<file path="src/rtl/demux2_buf.sv">
// demux2_buf: routes each input word into one of two DEPTH-entry FIFOs by in_sel; define DEMUX2_BUF_TRACE_EN for transfer tracing
module demux2_buf #(
  parameter int WIDTH = 32,
  parameter int DEPTH = 2
) (
  input  logic             clk,
  input  logic             rst,
  input  logic [WIDTH-1:0] in_data,
  input  logic             in_sel,
  input  logic             in_valid,
  output logic             in_ready,
  output logic [WIDTH-1:0] out0_data,
  output logic             out0_valid,
  input  logic             out0_ready,
  output logic [WIDTH-1:0] out1_data,
  output logic             out1_valid,
  input  logic             out1_ready
);
  localparam int AW = $clog2(DEPTH);
  logic [WIDTH-1:0] r_mem [2][DEPTH];
  logic [AW-1:0]    r_rd  [2];
  logic [AW-1:0]    r_wr  [2];
  logic [AW:0]      r_cnt [2];
  logic [1:0]       w_valid, w_not_full, w_push, w_pop, w_out_ready;
  assign w_out_ready = {out1_ready, out0_ready};
  assign in_ready    = w_not_full[in_sel];
  assign out0_valid  = w_valid[0];
  assign out1_valid  = w_valid[1];
  assign out0_data   = r_mem[0][r_rd[0]];
  assign out1_data   = r_mem[1][r_rd[1]];
  // Per-queue status and handshake decode; a same-cycle pop never frees a slot for the push
  always_comb begin
    w_valid    = '0;
    w_not_full = '0;
    w_push     = '0;
    w_pop      = '0;
    for (int k = 0; k < 2; k++) begin
      w_valid[k]    = r_cnt[k] != '0;
      w_not_full[k] = r_cnt[k] != (AW+1)'(DEPTH);
      w_push[k]     = in_valid & w_not_full[k] & (in_sel == 1'(k));
      w_pop[k]      = w_valid[k] & w_out_ready[k];
    end
  end
  // Queue state: pointers wrap naturally since DEPTH is a power of two
  always_ff @(posedge clk) begin
    if (rst) begin
      for (int k = 0; k < 2; k++) begin
        r_rd[k]  <= '0;
        r_wr[k]  <= '0;
        r_cnt[k] <= '0;
        for (int i = 0; i < DEPTH; i++) r_mem[k][i] <= '0;
      end
    end else begin
      for (int k = 0; k < 2; k++) begin
        if (w_push[k]) begin
          r_mem[k][r_wr[k]] <= in_data;
          r_wr[k]           <= r_wr[k] + 1'b1;
        end
        if (w_pop[k]) r_rd[k] <= r_rd[k] + 1'b1;
        r_cnt[k] <= r_cnt[k] + (AW+1)'(w_push[k]) - (AW+1)'(w_pop[k]);
      end
    end
  end
`ifdef DEMUX2_BUF_TRACE_EN
  // Simulation trace of every transfer on either side
  always @(posedge clk) begin
    if (!rst) begin
      if (in_valid && in_ready)
        $display("demux2_buf push sel=%0d data=%h occ0=%0d occ1=%0d", in_sel, in_data, r_cnt[0], r_cnt[1]);
      if (w_pop[0]) $display("demux2_buf pop port=0 data=%h", out0_data);
      if (w_pop[1]) $display("demux2_buf pop port=1 data=%h", out1_data);
    end
  end
`else
`endif
endmodule
</file>
<file path="config.mk">
export PLATFORM = ihp-sg13g2
export DESIGN_NAME = demux2_buf
export DESIGN_NICKNAME = d
export VERILOG_FILES = /design/src/rtl/demux2_buf.sv
export SDC_FILE = /design/constraint.sdc
export NUM_CORES = 1
export LEC_CHECK = 0
export ABC_CLOCK_PERIOD_IN_PS = 2700
export BUFFER_PORTS_ARGS = -buffer_cell sg13g2_buf_1
export CAP_MARGIN = 25
export CORE_UTILIZATION = 62
export DETAILED_ROUTE_END_ITERATION = 7
export PLACE_DENSITY = 0.95
export SYNTH_ARGS = -nofsm -noshare
export SYNTH_HDL_FRONTEND = slang
export SYNTH_SLANG_ARGS = --single-unit
</file>
<file path="constraint.sdc">
create_clock -name clk -period 2.7 [get_ports clk]
set_clock_uncertainty 0.1 [all_clocks]
set_input_delay 0.135 -clock clk [delete_from_list [all_inputs] [get_ports clk]]
set_output_delay 0.135 -clock clk [all_outputs]
set_load 0.01 [all_outputs]
</file>
==> impl_metrics.ini, run 1 <==
[status]
violations = fanout limit
run_status = finished, violations left

[min_path]
whs_path_depth = 4
hold_class = in -> reg
min_from = in_valid
hold_path_end = r_cnt[0][2]

[critical_path]
worstPathArrival_ns = 1.55
cp-start-kind = flip-flop
r2r_start = r_cnt[0][2]
critical_path.max_stage_delay_ns = 0.33
endpoint_kind = output pin
reg2reg_slack_ns = 0.98
crit_chain = buf_1 > buf_1 > mux2_1 > buf_1
slowest_stage = dfrbpq_1
reg2reg_depth = 4
required_ns = 2.47
crit_top_cell = buf_1
r2r_end = r_mem[1][43]
crit_path_max_fanout = 8
worstSetupPathType = reg -> out

[yosys]
avgSynthCellArea_um2 = 22.39
netlist.top_cell.by_area = dfrbpq_1
ys.flop_type = dfrbpq_1
syn_area_um2 = 12450
synth_top_area_share_pct = 53.53
synth_seq_cells = 136
synth_top_cells_by_count = mux2_1 (193), dfrbpq_1 (136), nor2b_1 (133)
synth_most_common_cell = mux2_1
yosysSeqAreaShare_pct = 53.53
synth_area_leaders = dfrbpq_1 (54%), mux2_1 (28%), nor2b_1 (9.7%)
synthDistinctLibCells = 25
synth_cells = 556
yosysWarnings = 1

[global_routing]
grt-ovfl-total = 0
metal4_usage_pct = 0.4070
grt.busiest_layer = Metal2
grtUsageTotal_pct = 11.51
grt_max_degree = 17
antenna_found_initial = 0
grtUsagemetal2_pct = 33.20
metal3_usage_pct = 14.66
grt_first_pass_wirelength_mm = 40.29
grt_pass1_vias = 5495

[cts]
cts_setup_buffers = 0
path_clk_slew_ns = 0.03
cts_root_buffer = buf_8
clk_latency_ns = 0.37
ctsResizeCount = 0
cts_hold_buf = 36
cts_sinks = 136
clockBufferDepth = 3
htree_levels = 5
cts_buffers = 49
cts_tree = built

[power]
p_total_mw = 5.735
ir_drop_uv = 6912
power.density_nw_per_um2 = 357.2
leakagePower_nw = 381.3

[timing]
min_period_ns = 1.789
max_clock_freq_mhz = 558.9
drv_slew = 0
fin_crit_sh_pct = 66.27
timing.slew.headroom_pct = 72.33
setup_tns_ns = 0
setup_viol = 0
finalHoldViolations = 0
max_slew.worst_pin.slew_ns = 0.6938
drv_fanout = 1
rsz0062_at_grt = false

[floorplanning]
dieArea_um2 = 31220
ios = 105
start_util_pct = 63.06
fp.dieW_um = 176.7
row_count = 37
taps = 0
dieHeight_um = 176.7
core_um2 = 19740

[detailed_routing]
vias = 5169
avgRoutedWirePerCell_um = 29.39
wl_mm = 26.19
drc = 0
vias_per_cell = 5.801
drt_iter0_markers = 296
dr.pass1.iters = 4
ant_nets = 0

[placement]
io_buffer_count = 104
place_hpwl_mm = 17.02
place.gp.congestion = 0.5026

[cells_and_area]
n_antenna_cell = 0
drive_gt1_share_pct = 6.061
fillers = 603
finalNetCount = 923
syn_to_final_growth_pct = 29.01
fin_util_pct = 81.36

[flow_run]
cap_violations = 0
## power by group
part,internal (mW),switching [mW]
clock,1.76,0.763
sequential,2.82,0.0299
combinational,0.185,0.170
## cells in the final DEF, fill, tap and decap left out
cell type | netlist | layout
buf_2 | 10 | 2
dfrbpq_1 | 136 | 136
buf_8 | 15 | 33
a22oi_1 | 2 | 2
nand4_1 | 3 | 3
nor2_1 | 7 | 7
mux2_1 | 193 | 193
nand2b_1 | 3 | 3
buf_16 | 0 | 16
a21oi_1 | 7 | 7
nand3b_1 | 3 | 3
nand2b_2 | 2 | 2
o21ai_1 | 7 | 7
nand3_1 | 2 | 2
nor2b_2 | 1 | 1
a21o_1 | 1 | 1
and2_1 | 1 | 1
inv_1 | 6 | 14
dlygate4sd3_1 | 0 | 36
tiehi | 1 | 136
and4_1 | 1 | 1
nand2_1 | 1 | 1
nor2b_1 | 133 | 133
buf_1 | 15 | 148
xor2_1 | 2 | 2
or2_1 | 1 | 1
## through the flow
step,cells,instance area [um^2],worst slack [ns],hold WS (ns)
4_1_cts,891,16060,0.8676,0.01200
2_1_floorplan,691,13430,1.650,0.1641
3_5_place_dp,798,13920,0.9488,0.2185
6_report,891,16060,0.9107,0.02981
5_1_grt,891,16060,0.7901,0.03031
3_3_place_gp,798,13920,0.9884,0.2094
## area by class of cell
class	count	area (um^2)	share of cell area, %
clock inverter	8	43.55	0.2712
inverter	6	32.66	0.2034
sequential	136	6662	41.49
timing repair buffer	186	1680	10.46
tie	136	987.0	6.147
multi-input combinational	370	5147	32.06
clock buffer	49	1504	9.367
## sequential cells by signal, indices dropped and copies added, names as in the netlist
signal,count
r_cnt,4
r_rd,2
r_wr,2
r_mem,128
## cells by family (layout without fill, tap and decap cells)
logic type | after synthesis | after routing | synth area share, %
muxes | 193 | 193 | 28.13
and+or+nand+nor | 158 | 158 | 11.69
DFF | 136 | 136 | 53.53
buffers and inverters | 49 | 249 | 5.058
AOI/OAI and AO/OA | 17 | 17 | 1.297
xor gates and xnor gates | 2 | 2 | 0.2332
other | 1 | 136 | 0.05831
## critical path, delay by kind of cell (launching register included)
| kind | cells | cell delay [ns] |
|---|---|---|
| buf+inv | 3 | 0.62 |
| mux | 1 | 0.23 |
| flops | 1 | 0.33 |
## worst max path at each step
stage,startpoint,end,slack (ns),cells past startpoint
final,r_rd[0][1],out1_data[0],0.91,4
after global routing,r_rd[0][1],out1_data[31],0.79,4
after CTS,r_rd[0][1],out1_data[3],0.87,4
after detailed placement,in_valid,r_mem[1][43],0.95,5
after global placement,in_valid,r_mem[1][42],0.99,5
after floorplan,r_cnt[0][2],r_mem[1][10],1.65,6
## routing by layer
layer | wire length [um] | vias up
Metal1 | - | 2530
Metal2 | 15250 | 2458
Metal3 | 9514 | 177
Metal4 | 1418 | 4
Metal5 | 8 | -
No activity file was read; power rests on OpenSTA's default activity.
==> run 2: changes to the inputs <==
ABC_CLOCK_PERIOD_IN_PS = 1900   (was 2700)
CORE_UTILIZATION = 57   (was 62)
PLACE_DENSITY = 0.9   (was 0.95)
clock period = 1.9 ns   (was 2.7 ns; I/O delays follow)
==> run 2 against run 1 <==
Compared with the run above: the flow still finishes with violations (fanout limit); routed wire length shrank 9.3%; design area grew 0.55%; die area grew 7.0%; sequential share of layout area shrank 0.23 points; clock-buffer cell count is the same; sequential cell count is the same; global-route usage shrank 1.7 points; sequential power grew 42%; setup slack lost 0.67 ns; hold slack gained 0.053 ns; critical path depth is the same; first-iteration DRC count shrank 10%; critical path type unchanged.
==> impl_metrics.ini, run 2 (same netlist as run 1, synthesis figures left out) <==
[status]
run_status = finished, violations left
violations = fanout limit

[global_routing]
antenna_found_initial = 0
grt-ovfl-total = 0
grt_pass1_vias = 5323
grtUsageTotal_pct = 9.790
grt_first_pass_wirelength_mm = 37.42
grt_max_degree = 17

[timing]
setup_tns_ns = 0
min_period_ns = 1.663
timing.slew.headroom_pct = 88.35
drv_slew = 0
drv_fanout = 1
finalHoldViolations = 0
max_clock_freq_mhz = 601.2
max_slew.worst_pin.slew_ns = 0.2921
fin_crit_sh_pct = 87.55
layout_setup_ws_ns = 0.2366
rsz0062_at_grt = false
setup_viol = 0

[cells_and_area]
largestRegisters = r_mem x128, r_cnt x4
seqCellArea_um2 = 6662
final_cell_mix = mux2_1 (193), buf_1 (151), dfrbpq_1 (136), tiehi (136), nor2b_1 (133)
syn_to_final_growth_pct = 29.72
n_antenna_cell = 0
largest_register = r_mem
drive_gt1_share_pct = 6.556
finalNetCount = 932
layout_commonest_cell = mux2_1
fillers = 780
multiInputGateArea_um2 = 5147
largest_reg_flops = 128

[floorplanning]
row_count = 38
ios = 105
dieArea_um2 = 33400
start_util_pct = 58.80
fp.dieW_um = 182.8
dieHeight_um = 182.8
core_um2 = 21170
taps = 0

[detailed_routing]
dr.pass1.iters = 4
drc = 0
drt_iter0_markers = 265
vias_per_cell = 5.417
wl_metal4_um = 373
vias = 4875
route.metal3.wl_mm = 9.491
wl_mm = 23.76
ant_nets = 0
avgRoutedWirePerCell_um = 26.40
wl_metal2_mm = 13.90

[cts]
cts_root_buffer = buf_8
cts_setup_buffers = 0
clockBufferDepth = 3
htree_levels = 5
clk_latency_ns = 0.36
cts_buffers = 49
path_clk_slew_ns = 0.03
ctsResizeCount = 0
cts_tree = built
cts_sinks = 136

[critical_path]
crit_chain = buf_1 > buf_1 > mux2_1 > buf_1
critical_path.max_stage_delay_ns = 0.29
cp-start-kind = flip-flop
worstPathArrival_ns = 1.47
endpoint_kind = output pin
worstSetupPathType = reg -> out
crit_path_max_fanout = 8
slowest_stage = buf_1
required_ns = 1.70
crit_top_cell = buf_1

[power]
comb_power_share_pct = 6.1
p_sw_share_pct = 16.26
ir_drop_uv = 12450
leakagePower_nw = 451.6
clock_power_share_pct = 43.8
internal-power_mw = 6.782
p_seq_share_pct = 50.0
power.density_nw_per_um2 = 501.6
switchingPower_mw = 1.317

[placement]
io_buffer_count = 104
place.gp.congestion = 0.4916
place_worst_setup_slack_ns = 0.4799
place_hpwl_mm = 16.84

[min_path]
hold_class = in -> reg

[flow_run]
cap_violations = 0
-- run 2: changes by cell type in the layout (fill, tap and decap cells not counted), sizes merged --
cell / previous run / this run
buf: 199 / 207
dlygate4sd3: 36 / 37
-- run 2: power by group through the flow --
stage	clock network (mW)	logic (mW)	registers, mW
2_1_floorplan	0	0.332	4.06
3_3_place_gp	0	0.431	4.07
3_5_place_dp	0	0.443	4.08
4_1_cts	3.56	0.493	4.05
5_1_grt	3.72	0.542	4.06
6_report	3.55	0.498	4.05
-- run 2: per-layer routing --
metal / global-route usage [%] / vias to the layer above / part of all wire (%)
Metal5: 0 / - / 0
Metal4: 0.01344 / 0 / 1.6
Metal2: 26.52 / 2242 / 58
Metal1: - / 2548 / -
Metal3: 14.04 / 85 / 40
-- run 2: critical path, delay by kind of cell (launching register included) --
| kind | cells | cell delay (ns) |
|---|---|---|
| flip-flops | 1 | 0.27 |
| buffers and inverters | 3 | 0.61 |
| multiplexers | 1 | 0.23 |
-- run 2: final timing paths --
| path | start | endpoint | slack, ns | depth (start not counted) |
|---|---|---|---|---|
| worst max register to register | r_cnt[0][2] | r_mem[1][24] | 0.49 | 5 |
| worst min-delay path | in_sel | r_mem[0][27] | 0.08 | 4 |
| worst min register to register | r_wr[0][1] | r_wr[0][1] | 0.22 | 2 |
| worst max-delay path | r_rd[0][0] | out0_data[6] | 0.24 | 4 |
-- run 2: timing repair --
action	4_1_cts	5_1_grt
hold buffers	37	0
hold endpoints to repair	135	0
endpoints found under the setup margin	0	0
-- run 2: stage by stage --
| stage | cells | hold slack (ns) | util [%] | instance area [um^2] | total power [mW] |
|---|---|---|---|---|---|
| final | 900 | 0.08254 | 76.28 | 16150 | 8.100 |
| after global routing | 900 | 0.09529 | 76.28 | 16150 | 8.318 |
| after CTS | 900 | 0.06107 | 76.28 | 16150 | 8.107 |
| after detailed placement | 806 | 0.2195 | 66.12 | 13990 | 4.523 |
| after global placement | 806 | 0.2099 | 66.12 | 13990 | 4.506 |
| after floorplan | 691 | 0.1241 | - | 13430 | 4.394 |
-- run 2: cell type report --
cell class              count  area share [%]
repair buffers            195           10.96
inverters                   6          0.2023
clock inverters             8          0.2697
multi-input cells         370           31.88
tie cells                 136           6.113
clock buffers              49           9.316
flip-flops and latches    136           41.26
==> run 3: changes to the inputs <==
ABC_AREA = 1   (was not set)
==> run 3 against run 2 <==
Compared with the run above: the flow still finishes with violations (fanout limit); routed wire length increased by 24%; synthesized area about the same; clock power about the same; critical path depth increased by 4; sequential cell count unchanged; global-route usage increased by 2.2 points; setup slack improved by 0.098 ns; maximum frequency increased by 6.2%; first-iteration DRC count increased by 120%; die area about the same; power increased by 0.52%; register-to-register slack got worse by 0.12 ns; largest cell class unchanged; largest power group unchanged.
==> impl_metrics.ini, run 3 <==
[status]
run_status = finished, violations left
violations = fanout limit

[global_routing]
grt_pass1_vias = 6375
grt-ovfl-total = 0
antenna_found_initial = 0
grt_first_pass_wirelength_mm = 45.53
grt_max_degree = 17
grtUsageTotal_pct = 11.96

[cts]
clockBufferDepth = 3
cts_tree = built
cts_sinks = 136
path_clk_slew_ns = 0.03
cts_buffers = 49
htree_levels = 5
cts_root_buffer = buf_8
ctsResizeCount = 0
clk_latency_ns = 0.37

[power]
clock_power_share_pct = 43.9
switchingPower_mw = 1.419
leakagePower_nw = 433.5
power.density_nw_per_um2 = 504.0
p_total_mw = 8.142
comb_power_share_pct = 6.3
p_sw_share_pct = 17.43
ir_drop_uv = 19640
internal-power_mw = 6.722
p_seq_share_pct = 49.8

[timing]
rsz0062_at_grt = false
holdWs_ns = 0.1056
setup_tns_ns = 0
finalHoldViolations = 0
drv_fanout = 1
min_period_ns = 1.566
setup_viol = 0
max_slew.worst_pin.slew_ns = 0.4080
max_clock_freq_mhz = 638.7
drv_slew = 0
fin_crit_sh_pct = 82.40
timing.slew.headroom_pct = 83.73

[floorplanning]
taps = 0
core_um2 = 21170
start_util_pct = 58.85
dieArea_um2 = 33430
ios = 105
row_count = 38
dieHeight_um = 182.8
fp.dieW_um = 182.8

[critical_path]
required_ns = 2.04
reg2reg_depth = 8
r2r_end = r_mem[1][55]
crit_top_cell = buf_1
crit_path_max_fanout = 8
worstPathArrival_ns = 1.70
cp-start-kind = input pin
slowest_stage = dlygate4sd3_1
worstSetupPathType = in -> reg
critical_path.max_stage_delay_ns = 0.36
endpoint_kind = flip-flop
r2r_start = r_cnt[0][3]
reg2reg_slack_ns = 0.37
crit_chain = dlygate4sd3_1 > buf_1 > nor2b_1 > nand2_2 > buf_2 > buf_1 > nand3_1 > nand2_1

[cells_and_area]
final_cell_area_um2 = 16160
final_cells = 1068
syn_to_final_growth_pct = 29.68
n_antenna_cell = 0
largestRegisters = r_mem x128, r_cnt x4
largest_reg_flops = 128
multiInputGateArea_um2 = 4861
final_cell_mix = nand3_1 (260), buf_1 (192), nand2_1 (140), dfrbpq_1 (136), tiehi (136)
fillers = 848
finalNetCount = 1100
largest_register = r_mem
layout_commonest_cell = nand3_1
seqCellArea_um2 = 6662
drive_gt1_share_pct = 6.086

[yosys]
synth_top_area_share_pct = 53.48
syn_area_um2 = 12460
netlist.top_cell.by_area = dfrbpq_1
synthDistinctLibCells = 23
yosysSeqAreaShare_pct = 53.48
avgSynthCellArea_um2 = 17.55
synth_top_cells_by_count = nand3_1 (260), nand2_1 (140), dfrbpq_1 (136)
ys.flop_type = dfrbpq_1
synth_area_leaders = dfrbpq_1 (53%), nand3_1 (19%), mux2_1 (9.3%)
synth_cells = 710
synth_seq_cells = 136
synth_most_common_cell = nand3_1
yosysWarnings = 1

[min_path]
hold_class = in -> reg
hold_path_end = r_mem[0][38]
min_from = in_sel
whs_path_depth = 5

[placement]
place.gp.congestion = 0.5045
numPlacedInstances = 974
io_buffer_count = 104
place_hpwl_mm = 19.42
place_area_um2 = 14000

[detailed_routing]
avgRoutedWirePerCell_um = 27.52
ant_nets = 0
drc = 0
drt_iter0_markers = 595
dr.pass1.iters = 4
wl_mm = 29.39
vias_per_cell = 6.043
vias = 6454

[flow_run]
cap_violations = 0
[run 3: cell types whose count changed after synthesis, sizes merged, moves of 3 or more]
| cell | before | now |
|---|---|---|
| a21oi | 7 | 4 |
| buf | 43 | 67 |
| inv | 6 | 9 |
| mux2 | 193 | 64 |
| nand2 | 1 | 144 |
| nand2b | 5 | 2 |
| nand3 | 2 | 260 |
| nand3b | 3 | 0 |
| nand4 | 3 | 0 |
| nor2b | 134 | 6 |
| nor3 | 0 | 4 |
| o21ai | 7 | 4 |
[run 3: cell type report]
type	instances	share of cell area, %
Sequential cell	136	41.24
Multi-Input combinational cell	497	30.09
Timing Repair Buffer	233	12.59
Clock buffer	49	9.310
Tie cell	136	6.110
Inverter	9	0.3931
Clock inverter	8	0.2695
[run 3: worst max-delay path, delay by kind of cell]
kind / cells / cell delay [ns]
simple gates: 4 / 0.76
buf+inv: 4 / 0.85
[run 3: worst max-delay path by stage]
stage / from / to / slack (ns) / cells after the start
global placement: rst / r_mem[1][18] / 0.46 / 7
floorplan: r_cnt[0][1] / r_mem[0][51] / 0.96 / 8
detailed placement: rst / r_mem[1][22] / 0.41 / 7
global route: r_rd[0][1] / out1_data[9] / 0.26 / 4
finish: rst / r_mem[1][22] / 0.33 / 8
CTS: r_rd[0][0] / out0_data[12] / 0.34 / 4
[run 3: through the flow]
| step | util [%] | setup WS [ns] |
|---|---|---|
| floorplan | - | 0.9585 |
| global placement | 66.16 | 0.4565 |
| detailed placement | 66.16 | 0.4078 |
| CTS | 76.32 | 0.3358 |
| global route | 76.32 | 0.2575 |
| finish | 76.32 | 0.3344 |
[run 3: what timing repair did]
| action | CTS | global route |
|---|---|---|
| endpoints found under the setup margin | 0 | 0 |
| hold buffers | 37 | 0 |
| setup buffers | 0 | 0 |
| hold endpoints to repair | 131 | 0 |
[run 3: logic make-up after synthesis]
family,synth area share (%)
AND/OR/NAND/NOR,29.11
flip-flops,53.48
buffers and inverters,7.442
AO/OA/AOI/OAI,0.5826
multiplexers,9.321
other,0.05826
[run 3: metal layers]
metal	global-route usage, %	wire [um]	vias up	part of all wire, %
Metal3	16.01	11400	327	39
Metal2	33.00	15820	2987	54
Metal5	0	47	-	0.16
Metal1	-	-	3130	-
Metal4	0.9270	2129	10	7.2
[run 3: power groups by stage]
stage | Combinational [mW] | Sequential, mW | Clock, mW
after global routing | 0.557 | 4.06 | 3.73
after global placement | 0.428 | 4.08 | 0
after floorplan | 0.314 | 4.07 | 0
after detailed placement | 0.437 | 4.08 | 0
final | 0.509 | 4.06 | 3.58
after CTS | 0.492 | 4.06 | 3.58
